[config.mk]
export PLATFORM = ihp-sg13g2
export DESIGN_NAME = sha1_pad
export DESIGN_NICKNAME = d
export VERILOG_FILES = /design/src/rtl/sha1_pkg.sv /design/src/rtl/sha1_word_pack.sv /design/src/rtl/sha1_pad.sv
export SDC_FILE = /design/constraint.sdc
export NUM_CORES = 1
export LEC_CHECK = 0
export BUFFER_PORTS_ARGS = -buffer_cell sg13g2_buf_2
export CAP_MARGIN = 10
export CORE_ASPECT_RATIO = 1.25
export CORE_MARGIN = 20
export CORE_UTILIZATION = 57
export CTS_CLUSTER_SIZE = 7
export DETAILED_ROUTE_END_ITERATION = 10
export PLACE_DENSITY = 0.87
export SYNTH_ARGS = -nofsm -noshare
export SYNTH_HDL_FRONTEND = slang
export SYNTH_SLANG_ARGS = --single-unit
export TNS_END_PERCENT = 5
[constraint.sdc]
create_clock -name clk -period 1.94 [get_ports clk]
set_input_delay 0.582 -clock clk [delete_from_list [all_inputs] [get_ports clk]]
set_output_delay 0.582 -clock clk [all_outputs]
set_load 0.05 [all_outputs]
[src/rtl/sha1_pkg.sv]
// Shared types and constants for the SHA-1 message padder.
package sha1_pkg;

  typedef enum logic [2:0] {DATA, PAD, ZERO, LEN_HI, LEN_LO} state_t;

  localparam int         WORDS_PER_BLK   = 16;
  localparam int         BYTES_PER_WORD  = 4;
  localparam int         LEN_WORD_HI_IDX = 14;
  localparam logic [7:0] PAD_BYTE        = 8'h80;

endpackage

[src/rtl/sha1_word_pack.sv]
// Byte to 32-bit big-endian word packer; flush emits the partial word
// with the 0x80 pad byte in the next free lane.
module sha1_word_pack
  import sha1_pkg::*;
(
  input  logic        clk,
  input  logic        nrst,
  input  logic        in_valid,
  input  logic [7:0]  in_data,
  output logic        in_ready,
  input  logic        flush,
  input  logic        out_ready,
  output logic        out_valid,
  output logic [31:0] out_word,
  output logic [1:0]  byte_idx,
  output logic        full
);

  logic [BYTES_PER_WORD-1:0][7:0] asm_q, cmp_w, pad_w;
  logic [1:0] idx_q;
  logic       full_q;

  assign in_ready = !full_q;
  assign byte_idx = idx_q;
  assign full     = full_q;

  // Lane 3 carries the first byte of the word; byte k lands in lane 3-k.
  always_comb begin
    cmp_w = asm_q;
    cmp_w[0] = in_data;
    pad_w = '0;
    for (int l = 0; l < BYTES_PER_WORD; l++) begin
      if (int'(idx_q) > BYTES_PER_WORD-1-l)       pad_w[l] = asm_q[l];
      else if (int'(idx_q) == BYTES_PER_WORD-1-l) pad_w[l] = PAD_BYTE;
    end
  end

  assign out_valid = full_q || (in_valid && idx_q == 2'd3) || flush;
  assign out_word  = full_q ? asm_q : (flush ? pad_w : cmp_w);

  always_ff @(posedge clk or negedge nrst) begin
    if (!nrst) begin
      asm_q  <= '0;
      idx_q  <= '0;
      full_q <= 1'b0;
    end else begin
      if (in_valid && in_ready) begin
        idx_q <= idx_q + 2'd1;
        for (int l = 0; l < BYTES_PER_WORD; l++)
          if (idx_q == 2'(BYTES_PER_WORD-1-l)) asm_q[l] <= in_data;
        // Completed word parks here when the output register is still occupied.
        if (idx_q == 2'd3 && !out_ready) full_q <= 1'b1;
      end
      if (full_q && out_ready)      full_q <= 1'b0;
      else if (flush && out_ready)  idx_q  <= '0;
    end
  end

endmodule

[src/rtl/sha1_pad.sv]
// SHA-1 message padder feeding sha1core one 32-bit word at a time.
// Optional SHA1_PAD_BLKCNT_EN adds a per-message completed-block counter.
module sha1_pad
  import sha1_pkg::*;
#(
  parameter int LEN_W = 64
) (
  input  logic        clk,
  input  logic        nrst,
  input  logic        in_valid,
  output logic        in_ready,
  input  logic [7:0]  in_data,
  input  logic        in_last,
  input  logic        in_empty,
  input  logic        core_busy,
  output logic        core_wr,
  output logic [31:0] core_data,
`ifdef SHA1_PAD_BLKCNT_EN
  output logic [31:0] blk_count,
`endif
  output logic        done
);

  state_t           state;
  logic [LEN_W-1:0] len;
  logic [63:0]      len64;
  logic [3:0]       word_idx, ld_idx;
  logic             rdy_en, lo_ld;
  logic             xfer, out_free, acc, empty_acc;
  logic             pk_ready, pk_out_ready, pk_out_valid, pk_full;
  logic [31:0]      pk_word;
  logic [1:0]       pk_idx;

  assign xfer      = core_wr && !core_busy;
  assign out_free  = !core_wr || xfer;
  assign in_ready  = rdy_en && state == DATA && !done && pk_ready;
  assign acc       = in_valid && in_ready && !in_empty;
  assign empty_acc = in_valid && in_ready && in_empty;
  assign len64     = 64'(len);
  assign pk_out_ready = out_free && (state == DATA || state == PAD);

  sha1_word_pack u_pack (
    .clk       (clk),
    .nrst      (nrst),
    .in_valid  (acc),
    .in_data   (in_data),
    .in_ready  (pk_ready),
    .flush     (state == PAD),
    .out_ready (pk_out_ready),
    .out_valid (pk_out_valid),
    .out_word  (pk_word),
    .byte_idx  (pk_idx),
    .full      (pk_full)
  );

  // ld_idx tracks the block position of the word being loaded, which can run
  // one ahead of word_idx (transferred words) while the core is busy.
  always_ff @(posedge clk or negedge nrst) begin
    if (!nrst) begin
      state     <= DATA;
      len       <= '0;
      word_idx  <= '0;
      ld_idx    <= '0;
      core_wr   <= 1'b0;
      core_data <= '0;
      done      <= 1'b0;
      rdy_en    <= 1'b0;
      lo_ld     <= 1'b0;
    end else begin
      done   <= 1'b0;
      rdy_en <= 1'b1;
      if (xfer) begin
        word_idx <= word_idx + 4'd1;
        core_wr  <= 1'b0;
      end
      if (acc) len <= len + LEN_W'(8);
      case (state)
        DATA: begin
          if (pk_out_valid && out_free) begin
            core_wr   <= 1'b1;
            core_data <= pk_word;
            ld_idx    <= ld_idx + 4'd1;
          end
          if ((acc && in_last) || empty_acc) state <= PAD;
        end
        PAD: if (out_free) begin
          core_wr   <= 1'b1;
          core_data <= pk_word;
          ld_idx    <= ld_idx + 4'd1;
          if (!pk_full)
            state <= (ld_idx == 4'(LEN_WORD_HI_IDX-1)) ? LEN_HI : ZERO;
        end
        ZERO: if (out_free) begin
          core_wr   <= 1'b1;
          core_data <= '0;
          ld_idx    <= ld_idx + 4'd1;
          if (ld_idx == 4'(LEN_WORD_HI_IDX-1)) state <= LEN_HI;
        end
        LEN_HI: if (out_free) begin
          core_wr   <= 1'b1;
          core_data <= len64[63:32];
          ld_idx    <= ld_idx + 4'd1;
          state     <= LEN_LO;
        end
        LEN_LO: begin
          if (!lo_ld) begin
            if (out_free) begin
              core_wr   <= 1'b1;
              core_data <= len64[31:0];
              ld_idx    <= ld_idx + 4'd1;
              lo_ld     <= 1'b1;
            end
          end else if (xfer) begin
            done     <= 1'b1;
            state    <= DATA;
            len      <= '0;
            word_idx <= '0;
            ld_idx   <= '0;
            lo_ld    <= 1'b0;
          end
        end
        default: state <= DATA;
      endcase
    end
  end

`ifdef SHA1_PAD_BLKCNT_EN
  always_ff @(posedge clk or negedge nrst) begin
    if (!nrst)                 blk_count <= '0;
    else if (done)             blk_count <= '0;
    else if (xfer && word_idx == 4'(WORDS_PER_BLK-1) && blk_count != '1)
                               blk_count <= blk_count + 32'd1;
  end
`endif

endmodule

[ihp-sg13g2_excerpts/config.mk]
# From ihp-sg13g2/config.mk (excerpt)
# The design's config.mk overrides what is set with ?=.
export DONT_USE_CELLS += \
sg13g2_lgcp_1 \
sg13g2_sighold \
sg13g2_slgcp_1 \
sg13g2_dfrbp_2
export IO_PLACER_V ?= Metal2
export IO_PLACER_H ?= Metal3
export MIN_ROUTING_LAYER    ?= Metal2
export MAX_ROUTING_LAYER    ?= Metal5
[ihp-sg13g2_excerpts/tech.lef]
# From ihp-sg13g2/lef/sg13g2_tech.lef (excerpt)
LAYER Metal1
  TYPE ROUTING ;
  DIRECTION HORIZONTAL ;
  PITCH 0.42 ;
  WIDTH 0.16 ;
END Metal1
LAYER Metal2
  TYPE ROUTING ;
  DIRECTION VERTICAL ;
  PITCH 0.48 ;
  WIDTH 0.20 ;
END Metal2
LAYER Metal3
  TYPE ROUTING ;
  DIRECTION HORIZONTAL ;
  PITCH 0.42 ;
  WIDTH 0.20 ;
END Metal3
LAYER Metal4
  TYPE ROUTING ;
  DIRECTION VERTICAL ;
  PITCH 0.48 ;
  WIDTH 0.20 ;
END Metal4
LAYER Metal5
  TYPE ROUTING ;
  DIRECTION HORIZONTAL ;
  PITCH 0.42 ;
  WIDTH 0.20 ;
END Metal5
# From ihp-sg13g2/lef/sg13g2_stdcell.lef (excerpt)
SITE CoreSite
  CLASS CORE ;
  SIZE 0.48 BY 3.78 ;
END CoreSite
[ihp-sg13g2_excerpts/setRC.tcl]
# From ihp-sg13g2/setRC.tcl (excerpt)
# Resistance in kohm and capacitance in pF, per um of wire. Final timing uses extracted values instead.
set_layer_rc -layer Metal2 -resistance 2.53519E-03 -capacitance 1.69121E-04
set_layer_rc -layer Metal3 -resistance 1.54329E-03 -capacitance 1.82832E-04
set_layer_rc -layer Metal4 -resistance 6.31424E-04 -capacitance 1.66454E-04
set_layer_rc -layer Metal5 -resistance 6.84051E-04 -capacitance 8.57431E-05
set_wire_rc -signal -resistance 2.07259E-03 -capacitance 1.73072E-04
set_wire_rc -clock -resistance 2.48603E-03 -capacitance 1.44812E-04
[ihp-sg13g2_excerpts/cells.lib]
/* An excerpt, not the whole library; the values are those that the flow read. Cells: for some kinds
   of gate, the type with the most instances after synthesis of run 1. Some cells of the worst setup
   path after layout of run 1 are included. Some of that path's arcs have their delay table, with
   only the index points near the path's slews and loads. Further tables are examples, with their
   first few index points only. Other cells, attributes and tables are omitted. */
/* ihp-sg13g2/lib/sg13g2_stdcell_typ_1p20V_25C.lib */
library (sg13g2_stdcell_typ_1p20V_25C) {
  delay_model : table_lookup;
  capacitive_load_unit (1,pf);
  leakage_power_unit : "1pW";
  time_unit : "1ns";
  voltage_unit : "1V";
  nom_temperature : 25;
  nom_voltage : 1.2;
  operating_conditions (sg13g2_stdcell_typ_1p20V_25C) {
    process : 1;
    temperature : 25;
    voltage : 1.2;
  }
  lu_table_template (TIMING_DELAY_7x7ds1) {
    variable_1 : input_net_transition;
    variable_2 : total_output_net_capacitance;
  }
  power_lut_template (passive_POWER_7x1ds1) {
    variable_1 : input_transition_time;
  }
  cell (sg13g2_buf_4) {
    area : 14.5152;
    pin (X) {
      direction : "output";
      function : "A";
      timing () {
        related_pin : "A";
        timing_sense : positive_unate;
        timing_type : combinational;
        cell_rise (TIMING_DELAY_7x7ds1) {
          index_1 ("0.0186, 0.0966");
          index_2 ("0.001, 0.0936, 0.156");
          values ( \
            "0.0708627, 0.146472, 0.190494", \
            "0.112562, 0.189354, 0.233147" \
          );
        }
      }
    }
    pin (A) {
      direction : "input";
      capacitance : 0.00370215;
      rise_capacitance : 0.0038592;
      fall_capacitance : 0.00354511;
    }
  }
  cell (sg13g2_dfrbpq_1) {
    area : 48.9888;
    cell_leakage_power : 510.516;
    pin (Q) {
      direction : "output";
      function : "IQ";
      timing () {
        related_pin : "CLK";
        timing_sense : non_unate;
        timing_type : rising_edge;
        cell_fall (TIMING_DELAY_7x7ds1) {
          index_1 ("0.0186, 0.0966, 0.174");
          index_2 ("0.001, 0.0234, 0.039");
          values ( \
            "0.154285, 0.209118, 0.243731", \
            "0.191894, 0.246853, 0.281603", \
            "0.217177, 0.272107, 0.306819" \
          );
        }
      }
    }
    pin (CLK) {
      direction : "input";
      capacitance : 0.00276968;
      rise_capacitance : 0.00296935;
      fall_capacitance : 0.00253673;
      internal_power () {
        rise_power (passive_POWER_7x1ds1) {
          index_1 ("0.0186, 0.0966, 0.174");
          values ( \
            "0.0110468, 0.0106605, 0.0106869" \
          );
        }
      }
    }
    pin (D) {
      direction : "input";
      capacitance : 0.00141962;
      rise_capacitance : 0.00140953;
      fall_capacitance : 0.00142972;
    }
    pin (RESET_B) {
      direction : "input";
      capacitance : 0.00508666;
      rise_capacitance : 0.00509659;
      fall_capacitance : 0.00507838;
    }
    ff (IQ,IQN) {
      clear : "RESET_B'";
      clocked_on : "CLK";
      next_state : "D";
    }
  }
  cell (sg13g2_inv_1) {
    area : 5.4432;
    pin (Y) {
      direction : "output";
      function : "!(A)";
      timing () {
        related_pin : "A";
        timing_sense : negative_unate;
        timing_type : combinational;
        cell_rise (TIMING_DELAY_7x7ds1) {
          index_1 ("0.0186, 0.0966");
          index_2 ("0.001, 0.0234");
          values ( \
            "0.0205647, 0.0848969", \
            "0.0398334, 0.127379" \
          );
        }
      }
    }
    pin (A) {
      direction : "input";
      capacitance : 0.00286745;
      rise_capacitance : 0.0029192;
      fall_capacitance : 0.00281571;
    }
  }
  cell (sg13g2_nor2_1) {
    area : 7.2576;
    cell_leakage_power : 82.9235;
    pin (Y) {
      direction : "output";
      function : "!(A+B)";
    }
    pin (A) {
      direction : "input";
      capacitance : 0.00304068;
      rise_capacitance : 0.00301218;
      fall_capacitance : 0.00306918;
    }
    pin (B) {
      direction : "input";
      capacitance : 0.00291906;
      rise_capacitance : 0.00299277;
      fall_capacitance : 0.00284534;
    }
  }
  cell (sg13g2_o21ai_1) {
    area : 9.072;
    cell_leakage_power : 126.64;
    pin (Y) {
      direction : "output";
      function : "!((A1+A2)*B1)";
    }
    pin (A1) {
      direction : "input";
      capacitance : 0.00337155;
      rise_capacitance : 0.00346418;
      fall_capacitance : 0.00327892;
    }
    pin (A2) {
      direction : "input";
      capacitance : 0.0033406;
      rise_capacitance : 0.00352754;
      fall_capacitance : 0.00315366;
    }
    pin (B1) {
      direction : "input";
      capacitance : 0.00320963;
      rise_capacitance : 0.00329962;
      fall_capacitance : 0.00311964;
    }
  }
  cell (sg13g2_or3_2) {
    area : 14.5152;
    pin (X) {
      direction : "output";
      function : "(A+B+C)";
      timing () {
        related_pin : "B";
        timing_sense : positive_unate;
        timing_type : combinational;
        cell_fall (TIMING_DELAY_7x7ds1) {
          index_1 ("0.0966, 0.174, 0.3294");
          index_2 ("0.001, 0.0468");
          values ( \
            "0.19095, 0.282222", \
            "0.214567, 0.306466", \
            "0.253358, 0.348234" \
          );
        }
      }
      timing () {
        related_pin : "C";
        timing_sense : positive_unate;
        timing_type : combinational;
        cell_fall (TIMING_DELAY_7x7ds1) {
          index_1 ("0.0966, 0.174");
          index_2 ("0.001, 0.0468, 0.078");
          values ( \
            "0.176926, 0.267841, 0.309214", \
            "0.204113, 0.29589, 0.336976" \
          );
        }
      }
    }
    pin (A) {
      direction : "input";
      capacitance : 0.00258569;
      rise_capacitance : 0.00259398;
      fall_capacitance : 0.00257739;
    }
    pin (B) {
      direction : "input";
      capacitance : 0.00252154;
      rise_capacitance : 0.00255633;
      fall_capacitance : 0.00248675;
    }
    pin (C) {
      direction : "input";
      capacitance : 0.00239671;
      rise_capacitance : 0.002495;
      fall_capacitance : 0.00229842;
    }
  }
}
## Use of the excerpt's cells after synthesis of run 1

Instances and area:

| library cell | count | area (µm²) |
|---|---|---|
| dfrbpq_1 | 139 | 6,809.4 |
| nor2_1 | 74 | 537.1 |
| o21ai_1 | 71 | 644.1 |
| inv_1 | 26 | 141.5 |
| buf_4 | 5 | 72.6 |
| other types (28) | 452 | 5,001.8 |
| all cells | 767 | 13,206.5 |

## Cell delays on the worst setup path of the routed design of run 1

Loads are pin plus wire capacitance. Wire resistance can move a delay away from a plain table lookup.

- Path kind: register to output
- Clock arrival at the launching flip-flop: 0.3720 ns

Arcs:

| library cell | arc | transitions | input wire delay (ns) | input slew (ns) | fanout | output load (pF) | arc delay (ns) |
|---|---|---|---|---|---|---|---|
| dfrbpq_1 | CLK->Q | rise->fall | 0.0000 | 0.0267 | 7 | 0.0322 | 0.2323 |
| or3_2 | C->X | fall->fall | 0.0005 | 0.1042 | 7 | 0.0398 | 0.2557 |
| or3_2 | B->X | fall->fall | 0.0011 | 0.1030 | 4 | 0.0298 | 0.2500 |
| inv_1 | A->Y | fall->rise | 0.0004 | 0.0835 | 1 | 0.0044 | 0.0494 |
| buf_4 | A->X | rise->rise | 0.0000 | 0.0380 | 1 | 0.0524 | 0.1229 |

- Arrival time: 1.2851 ns
- Data required time: 1.3580 ns
- Path slack: 0.0729 ns

==> results.toml, run 1 <==
[sta]
finalHoldViolCount = 0
finalCriticalPeriod_ns = 1.87
tightest_slew_ns = 0.460
rsz0062_at_grt = "true"
max_freq_ghz = 0.536
slew_violations = 0
relSlewSlack_pct = 81.7
finalSetupViolCount = 0
fin_crit_sh_pct = 96.2
finClkSkew_ns = 0.00989
drv_fanout = 1

[floorplanning]
die-area_um2 = 37000
core_um2 = 22600
die_x_um = 176
io_pins = 49
die_y_um = 210
taps = 0
num_rows = 44
initial_core_util_pct = 58.5

[clock_network]
cts.clk_slew.worst_paths_ns = 0.03
cts_root_buf = "buf_8"
htreeDepth = 5
clock_latency_ns = 0.37
numCtsBuffers = 49
clock_sinks = 139
hold_buffers = 0
cts_tree = "done"
clockBufferDepth = 3

[synth]
synth_comb_area_leader = "simple AND/OR/NAND/NOR gates"
synth_warnings = 1
ys_seq_area_share_pct = 51.6
synth_compound_area_share_pct = 11.8
syn_avg_cell_area_um2 = 17.2
synth-xor-area-share_pct = 4.62
yosysUniqueCellTypes = 33
syn_nets = 781
synthesis.area_um2 = 13200
synthCells = 767
synth.area.mux_share_pct = 5.22
yosys.area_share.simple_pct = 21.1
ys_ff_latch = 139

[setup_path]
ff2ff_path_depth = 7
cp.arrival_ns = 1.29
endpoint_kind = "output pin"
r2r_slack_ns = 0.08
crit_required_ns = 1.36
crit_end = "in_ready"
rr_startpoint = "len[30]"
startpoint = "state[1]"
r2r_end = "len[57]"
start_kind = "register"
critPathMaxFanout = 7
timing_worst_setup_path_type = "reg2out"

[placement]
place_hpwl_mm = 19.9
gp_congestion = 0.473
io_buffers = 48
dpl.cell_count = 843

[routing]
firstDrtPassIters = 5
wl_per_cell_um = 32.7
drc = 0
wirelength_mm = 29.6
vias = 6656
drt_iter0_drc = 674
via_per_inst = 7.35
ant_nets = 0

[status]
violations = "max-fanout violations"
outcome = "finished, violations left"

[power]
totalPowerFinal_mw = 11.1
power_density_nw_per_um2 = 718
peakVddDrop_mv = 6.11
leakage_nw = 573

[cells_and_area]
drive_gt1_share_pct = 13.8
n_antenna_cell = 0
layout.nets = 910
area_delta_synth_final_pct = 16.7
instances_no_fill = 905
fin_util_pct = 68.2

[run]
maxCapViolCount = 0

[global_route]
grt_pass1_vias = 6239
grt_max_degree = 17
antenna_found_initial = 0
track_usage_pct = 10.7
grt_pass1_wl_mm = 45.0
grt_overflow_total = 0

[hold_path]
holdCritPathClass = "reg2reg"
==> cells in the mapped netlist, drive strengths merged <==
cell	number	area [µm²]
nand4	29	316
a221oi	17	247
dfrbpq	139	6810
nor2	74	537
or2	5	45.4
nor2b	5	45.4
a21o	12	152
nand3b	7	88.9
tiehi	1	7.26
mux2	38	689
a22oi	13	141
a21oi	41	372
nand3	36	327
nor3	9	88.9
nor4	16	207
and2	17	154
xor2	15	218
xnor2	27	392
inv	26	142
nand2	67	486
o21ai	71	644
or3	16	203
or4	2	29.0
nand2b	10	90.7
and3	4	50.8
buf	62	608
and4	8	116
==> state kept, by name, summed over array words and instances (netlist names) <==
signal / count
len: 61
u_pack.asm_q: 32
u_pack.byte_idx: 2
lo_ld: 1
rdy_en: 1
ld_idx: 4
core_wr: 1
u_pack.full: 1
core_data: 32
done: 1
state: 3
==> report_power, final <==
part,total [mW],switching (mW),internal (mW)
logic,2.36,1.55,0.810
clock network,3.52,1.06,2.46
registers,5.19,0.358,4.83
total,11.1,2.97,8.10
==> through the flow <==
stage	hold WS (ns)	setup WS, ns	TNS (ns)	cell area [µm²]
after floorplan	0.272	0.278	0	13200
after global placement	0.273	0.0848	0	13800
after detailed placement	0.278	0.0170	0	13800
after CTS	0.282	0.0314	0	15400
after global routing	0.289	-0.00335	-0.00335	15400
final	0.281	0.0729	0	15400
==> metal layers <==
metal	track usage, %	routed length, µm
Metal2	30.1	15400
Metal3	13.3	11000
Metal4	1.48	3200
Metal5	0	10
==> critical path: stages (launching register included) <==
cell      delay, ns
dfrbpq_1       0.23
or3_2          0.26
or3_2          0.25
inv_1          0.05
buf_4          0.12
==> worst min-delay path by stage <==
stage	start	slack [ns]	endpoint	cells past startpoint
2_1_floorplan	ld_idx[0]	0.27	ld_idx[0]	1
3_3_place_gp	core_data[31]	0.27	core_data[31]	2
3_5_place_dp	core_data[28]	0.28	core_data[28]	2
4_1_cts	core_data[14]	0.28	core_data[14]	2
5_1_grt	core_data[14]	0.29	core_data[14]	2
6_report	core_data[14]	0.28	core_data[14]	2
==> timing repair <==
action | CTS | global route
endpoints found under the setup margin | 0 | 13
resized for setup | 0 | 3
setup buffers | 0 | 2
==> layout by cell type (no fill, tap or decap), drive strengths merged, types with 12 or more instances in the layout <==
master / synthesis / layout
dfrbpq: 139 / 139
nand4: 29 / 29
nand2: 67 / 67
nor4: 16 / 16
a221oi: 17 / 17
nand3: 36 / 36
or3: 16 / 16
nor2: 74 / 74
buf: 62 / 189
a21oi: 41 / 41
xnor2: 27 / 27
mux2: 38 / 38
o21ai: 71 / 71
and2: 17 / 17
inv: 26 / 37
a21o: 12 / 12
a22oi: 13 / 13
xor2: 15 / 15
==> cells by family after synthesis <==
kind of cell	Yosys count
mux	38
flops	139
buf+inv	88
other cells	1
simple gates	305
xor+xnor	42
compound gates	154
==> area by class of cell <==
type	count	area, µm²
Sequential cell	139	6810
Timing Repair Buffer	140	1250
Clock buffer	49	1500
Tie cell	1	7.26
Fill cell	959	7180
Clock inverter	11	59.9
Inverter	26	142
Multi-Input combinational cell	539	5640
No activity file was read; power rests on OpenSTA's default activity.
==> run 2: changes to the inputs <==
- CORE_UTILIZATION: 57 -> 35
- PLACE_DENSITY: 0.87 -> 0.61
==> results.toml, run 2 (same netlist as run 1, synthesis figures left out) <==
[setup_path]
endpoint_kind = "output pin"
crit_required_ns = 1.36
cp.arrival_ns = 1.23
ff2ff_path_depth = 9
timing_worst_setup_path_type = "reg2out"
critPathMaxFanout = 7
r2r_slack_ns = 0.21
start_kind = "register"

[cells_and_area]
n_antenna_cell = 0
top_regs = "len (61), core_data (32), u_pack.asm_q (32)"
drive_gt1_share_pct = 13.0
final_common_cell = "dfrbpq_1"
layout_common_cells = "139 x dfrbpq_1, 88 x buf_1, 74 x nor2_1"
fin_area_um2 = 15500
layout.nets = 922
area_delta_synth_final_pct = 17.2
n_fill_cell = 2230
largest-register = "len"
largest_register_ffs = 61

[routing]
drc = 0
vias = 6064
via_per_inst = 6.61
firstDrtPassIters = 4
wl_per_cell_um = 30.5
drt_iter0_drc = 258
wirelength_mm = 27.9
ant_nets = 0

[placement]
gp_congestion = 0.465
placed_area_um2 = 13900
io_buffers = 48
place_hpwl_mm = 21.3

[global_route]
grt_pass1_wl_mm = 42.8
antenna_found_initial = 0
track_usage_pct = 6.91
grt_max_degree = 17
grt_overflow_total = 0
grt_pass1_vias = 6171

[power]
peakVddDrop_mv = 7.32
totalPowerFinal_mw = 11.0
leakage_nw = 1410
power_density_nw_per_um2 = 713

[floorplanning]
die_x_um = 214
die-area_um2 = 55000
die_y_um = 257
io_pins = 49
num_rows = 56
core_um2 = 36700
taps = 0
initial_core_util_pct = 36.0

[sta]
rsz0062_at_grt = "false"
finClkSkew_ns = 0.00723
finalCriticalPeriod_ns = 1.82
finalSetupTns_ns = 0
drv_fanout = 1
slew_violations = 0
finalSetupViolCount = 0
relSlewSlack_pct = 85.1
max_freq_ghz = 0.551
tightest_slew_ns = 0.373
finalHoldViolCount = 0
fin_crit_sh_pct = 93.6

[clock_network]
cts_root_buf = "buf_8"
cts_tree = "done"
htreeDepth = 5
clock_latency_ns = 0.37
numCtsBuffers = 49
clock_sinks = 139
hold_buffers = 0
cts.clk_slew.worst_paths_ns = 0.02
clockBufferDepth = 3

[status]
outcome = "finished, violations left"
violations = "max-fanout violations"

[run]
maxCapViolCount = 0

[hold_path]
holdCritPathClass = "reg2reg"
hold_path_depth = 2
[run 2: path summary, 6_finish.rpt]
kind                               from      endpoint
setup / recovery               state[1]      in_ready
max in group asynchronous          nrst       len[55]
hold / removal             core_data[8]  core_data[8]
min in group asynchronous          nrst       len[30]
hold reg to reg            core_data[8]  core_data[8]
setup reg to reg               state[1]       len[61]
[run 2: stage by stage]
stage | hold WS [ns] | std cells | utilization (%) | setup WS [ns]
after detailed placement | 0.277 | 855 | 37.9 | 0.0534
after floorplan | 0.272 | 767 | - | 0.278
after CTS | 0.284 | 915 | 42.1 | 0.00686
after global routing | 0.297 | 917 | 42.2 | 0.0416
final | 0.281 | 917 | 42.2 | 0.125
after global placement | 0.270 | 855 | 37.9 | 0.0640
[run 2: timing repair]
action,CTS,global route
setup endpoints to repair,0,1
setup buffers,0,2
gates resized for setup,0,2
[run 2: area by class of cell]
type | count | area (µm²) | share of cell area [%]
tie cells | 1 | 7.26 | 0.0469
clock buffers | 49 | 1500 | 9.72
multi-input cells | 539 | 5640 | 36.5
clock inverters | 11 | 59.9 | 0.387
repair buffers | 152 | 1310 | 8.46
inverters | 26 | 142 | 0.914
flip-flops and latches | 139 | 6810 | 44.0
[run 2: power by group]
part / internal, mW / switching (mW)
logic: 0.856 / 1.52
clock network: 2.46 / 1.05
registers: 4.83 / 0.313
[run 2: critical path, cell delays in order (launching register included)]
cell,delay [ns]
dfrbpq_1,0.23
or3_2,0.24
or3_2,0.21
inv_1,0.04
buf_2,0.14
[run 2: routing by layer]
metal	global-route usage (%)	routed length, µm	vias to the layer above
Metal1	-	-	3103
Metal2	18.3	15500	2822
Metal3	10.2	11500	137
Metal4	0.153	898	2
Metal5	0	4	-
==> run 3: changes to the inputs <==
- CELL_PAD_IN_SITES_DETAIL_PLACEMENT: not set -> 1
- CELL_PAD_IN_SITES_GLOBAL_PLACEMENT: not set -> 2
- PLACE_DENSITY: 0.61 -> 0.79
==> results.toml, run 3 (same netlist as run 1, synthesis figures left out) <==
[global_route]
track_usage_pct = 7.59
grt_overflow_total = 0
grt_pass1_wl_mm = 46.9
grt_pass1_vias = 6362
antenna_found_initial = 0
grt_max_degree = 17

[sta]
rsz0062_at_grt = "false"
fin_ws_ns = 0.116
slew_violations = 0
holdWs_ns = 0.283
finClkSkew_ns = 0.00570
finalSetupViolCount = 0
finalCriticalPeriod_ns = 1.82
tightest_slew_ns = 0.483
fin_crit_sh_pct = 94.0
relSlewSlack_pct = 80.7
finalHoldViolCount = 0
drv_fanout = 1
max_freq_ghz = 0.548

[routing]
drt_iter0_drc = 288
via_per_inst = 6.59
drc = 0
drt-metal2-wl_mm = 17.5
wirelength_mm = 31.0
firstDrtPassIters = 4
wl_metal3_mm = 12.9
vias = 6079
ant_nets = 0
wl_metal4_um = 626
wl_per_cell_um = 33.6

[clock_network]
clock_latency_ns = 0.37
numCtsBuffers = 49
cts_tree = "done"
htreeDepth = 5
clock_sinks = 139
cts_root_buf = "buf_8"
clockBufferDepth = 3
cts.clk_slew.worst_paths_ns = 0.02

[floorplanning]
num_rows = 56
die-area_um2 = 55000
taps = 0
die_y_um = 257
io_pins = 49
initial_core_util_pct = 36.0
core_um2 = 36700
die_x_um = 214

[placement]
placed_area_um2 = 13900
place_hpwl_mm = 23.3
io_buffers = 48
pre_cts_slack_ns = -0.0466
dpl.cell_count = 863
gp_congestion = 0.471

[setup_path]
cp_top_family = "simple AND/OR/NAND/NOR gates"
critical_path.max_stage_delay_ns = 0.26
crit_required_ns = 1.36
timing_worst_setup_path_type = "reg2out"
cp.arrival_ns = 1.24
endpoint_kind = "output pin"
start_kind = "register"
critPathBufInv = 2
r2r_slack_ns = 0.18
crit_chain = "or3_1 > or3_2 > inv_1 > buf_4"
critPathMaxFanout = 8
cp_slowest_cell = "or3_2"

[power]
p_clk_share_pct = 31.8
peakVddDrop_mv = 13.7
power.internal_mw = 8.14
power_density_nw_per_um2 = 718
combPwrFrac_pct = 21.8
power_switching_mw = 2.99
switching_share_pct = 26.8
leakage_nw = 1340
p_seq_share_pct = 46.4

[cells_and_area]
layout_common_cells = "138 x dfrbpq_1, 96 x buf_1, 74 x nor2_1"
layout.nets = 928
largest_register_ffs = 61
fin_util_pct = 42.2
fin_area_um2 = 15500
multi_input_area_um2 = 5650
drive_gt1_share_pct = 12.8
instances_no_fill = 923
largest-register = "len"
n_fill_cell = 2483
top_regs = "len (61), core_data (32), u_pack.asm_q (32)"
n_antenna_cell = 0
final_common_cell = "dfrbpq_1"
final-seq-area_um2 = 6810
area_delta_synth_final_pct = 17.3

[status]
violations = "max-fanout violations"
outcome = "finished, violations left"

[hold_path]
holdCritPathClass = "reg2reg"

[run]
maxCapViolCount = 0
run 3: changes by cell type in the layout (fill, tap and decap cells not counted), sizes merged:
cell,change
buf,+6
run 3: layout make-up:
class,instances,share of cell area (%)
clock buffer,49,9.71
sequential,139,44.0
multi-input combinational,539,36.5
tie,1,0.0468
clock inverter,11,0.386
timing repair buffer,158,8.49
inverter,26,0.913
run 3: power groups by stage:
| stage | clock (mW) | combinational (mW) | sequential [mW] |
|---|---|---|---|
| after global placement | 0 | 2.39 | 5.18 |
| after global routing | 3.70 | 2.66 | 5.22 |
| final | 3.54 | 2.42 | 5.16 |
| after CTS | 3.56 | 2.44 | 5.16 |
| after floorplan | 0 | 1.35 | 5.41 |
| after detailed placement | 0 | 2.42 | 5.19 |
run 3: through the flow:
stage	setup TNS [ns]	total power [mW]
2_1_floorplan	0	6.75
3_3_place_gp	0	7.57
3_5_place_dp	-0.143	7.61
4_1_cts	0	11.2
5_1_grt	0	11.6
6_report	0	11.1
run 3: what timing repair did:
item	CTS	global route
endpoints found under the setup margin	0	17
setup buffers	0	0
hold buffers	0	0
gates resized for setup	0	4
endpoints found under the hold margin	0	0
run 3: final timing paths:
kind                          startpoint             to  cells past startpoint
setup / recovery                state[0]       in_ready                      4
hold / removal             core_data[10]  core_data[10]                      2
setup reg to reg                 len[29]        len[56]                      8
hold reg to reg            core_data[10]  core_data[10]                      2
max in group asynchronous           nrst   core_data[2]                      3
min in group asynchronous           nrst        len[16]                      2
run 3: per-layer routing:
layer / global-route usage, % / vias to the layer above / part of all wire, %
Metal1: - / 3099 / -
Metal2: 20.1 / 2895 / 56
Metal3: 11.1 / 82 / 41
Metal4: 0.169 / 3 / 2.0
Metal5: 0 / - / 0.039
run 3: worst reg2reg max path, stage delays in order, from the launching register on:
cell and delay, ns:
dfrbpq_1 0.24, and4_1 0.19, nand4_1 0.24, nor4_2 0.34, nand3_1 0.14, buf_4 0.13, buf_2 0.12, or3_1 0.16
a21oi_1 0.07
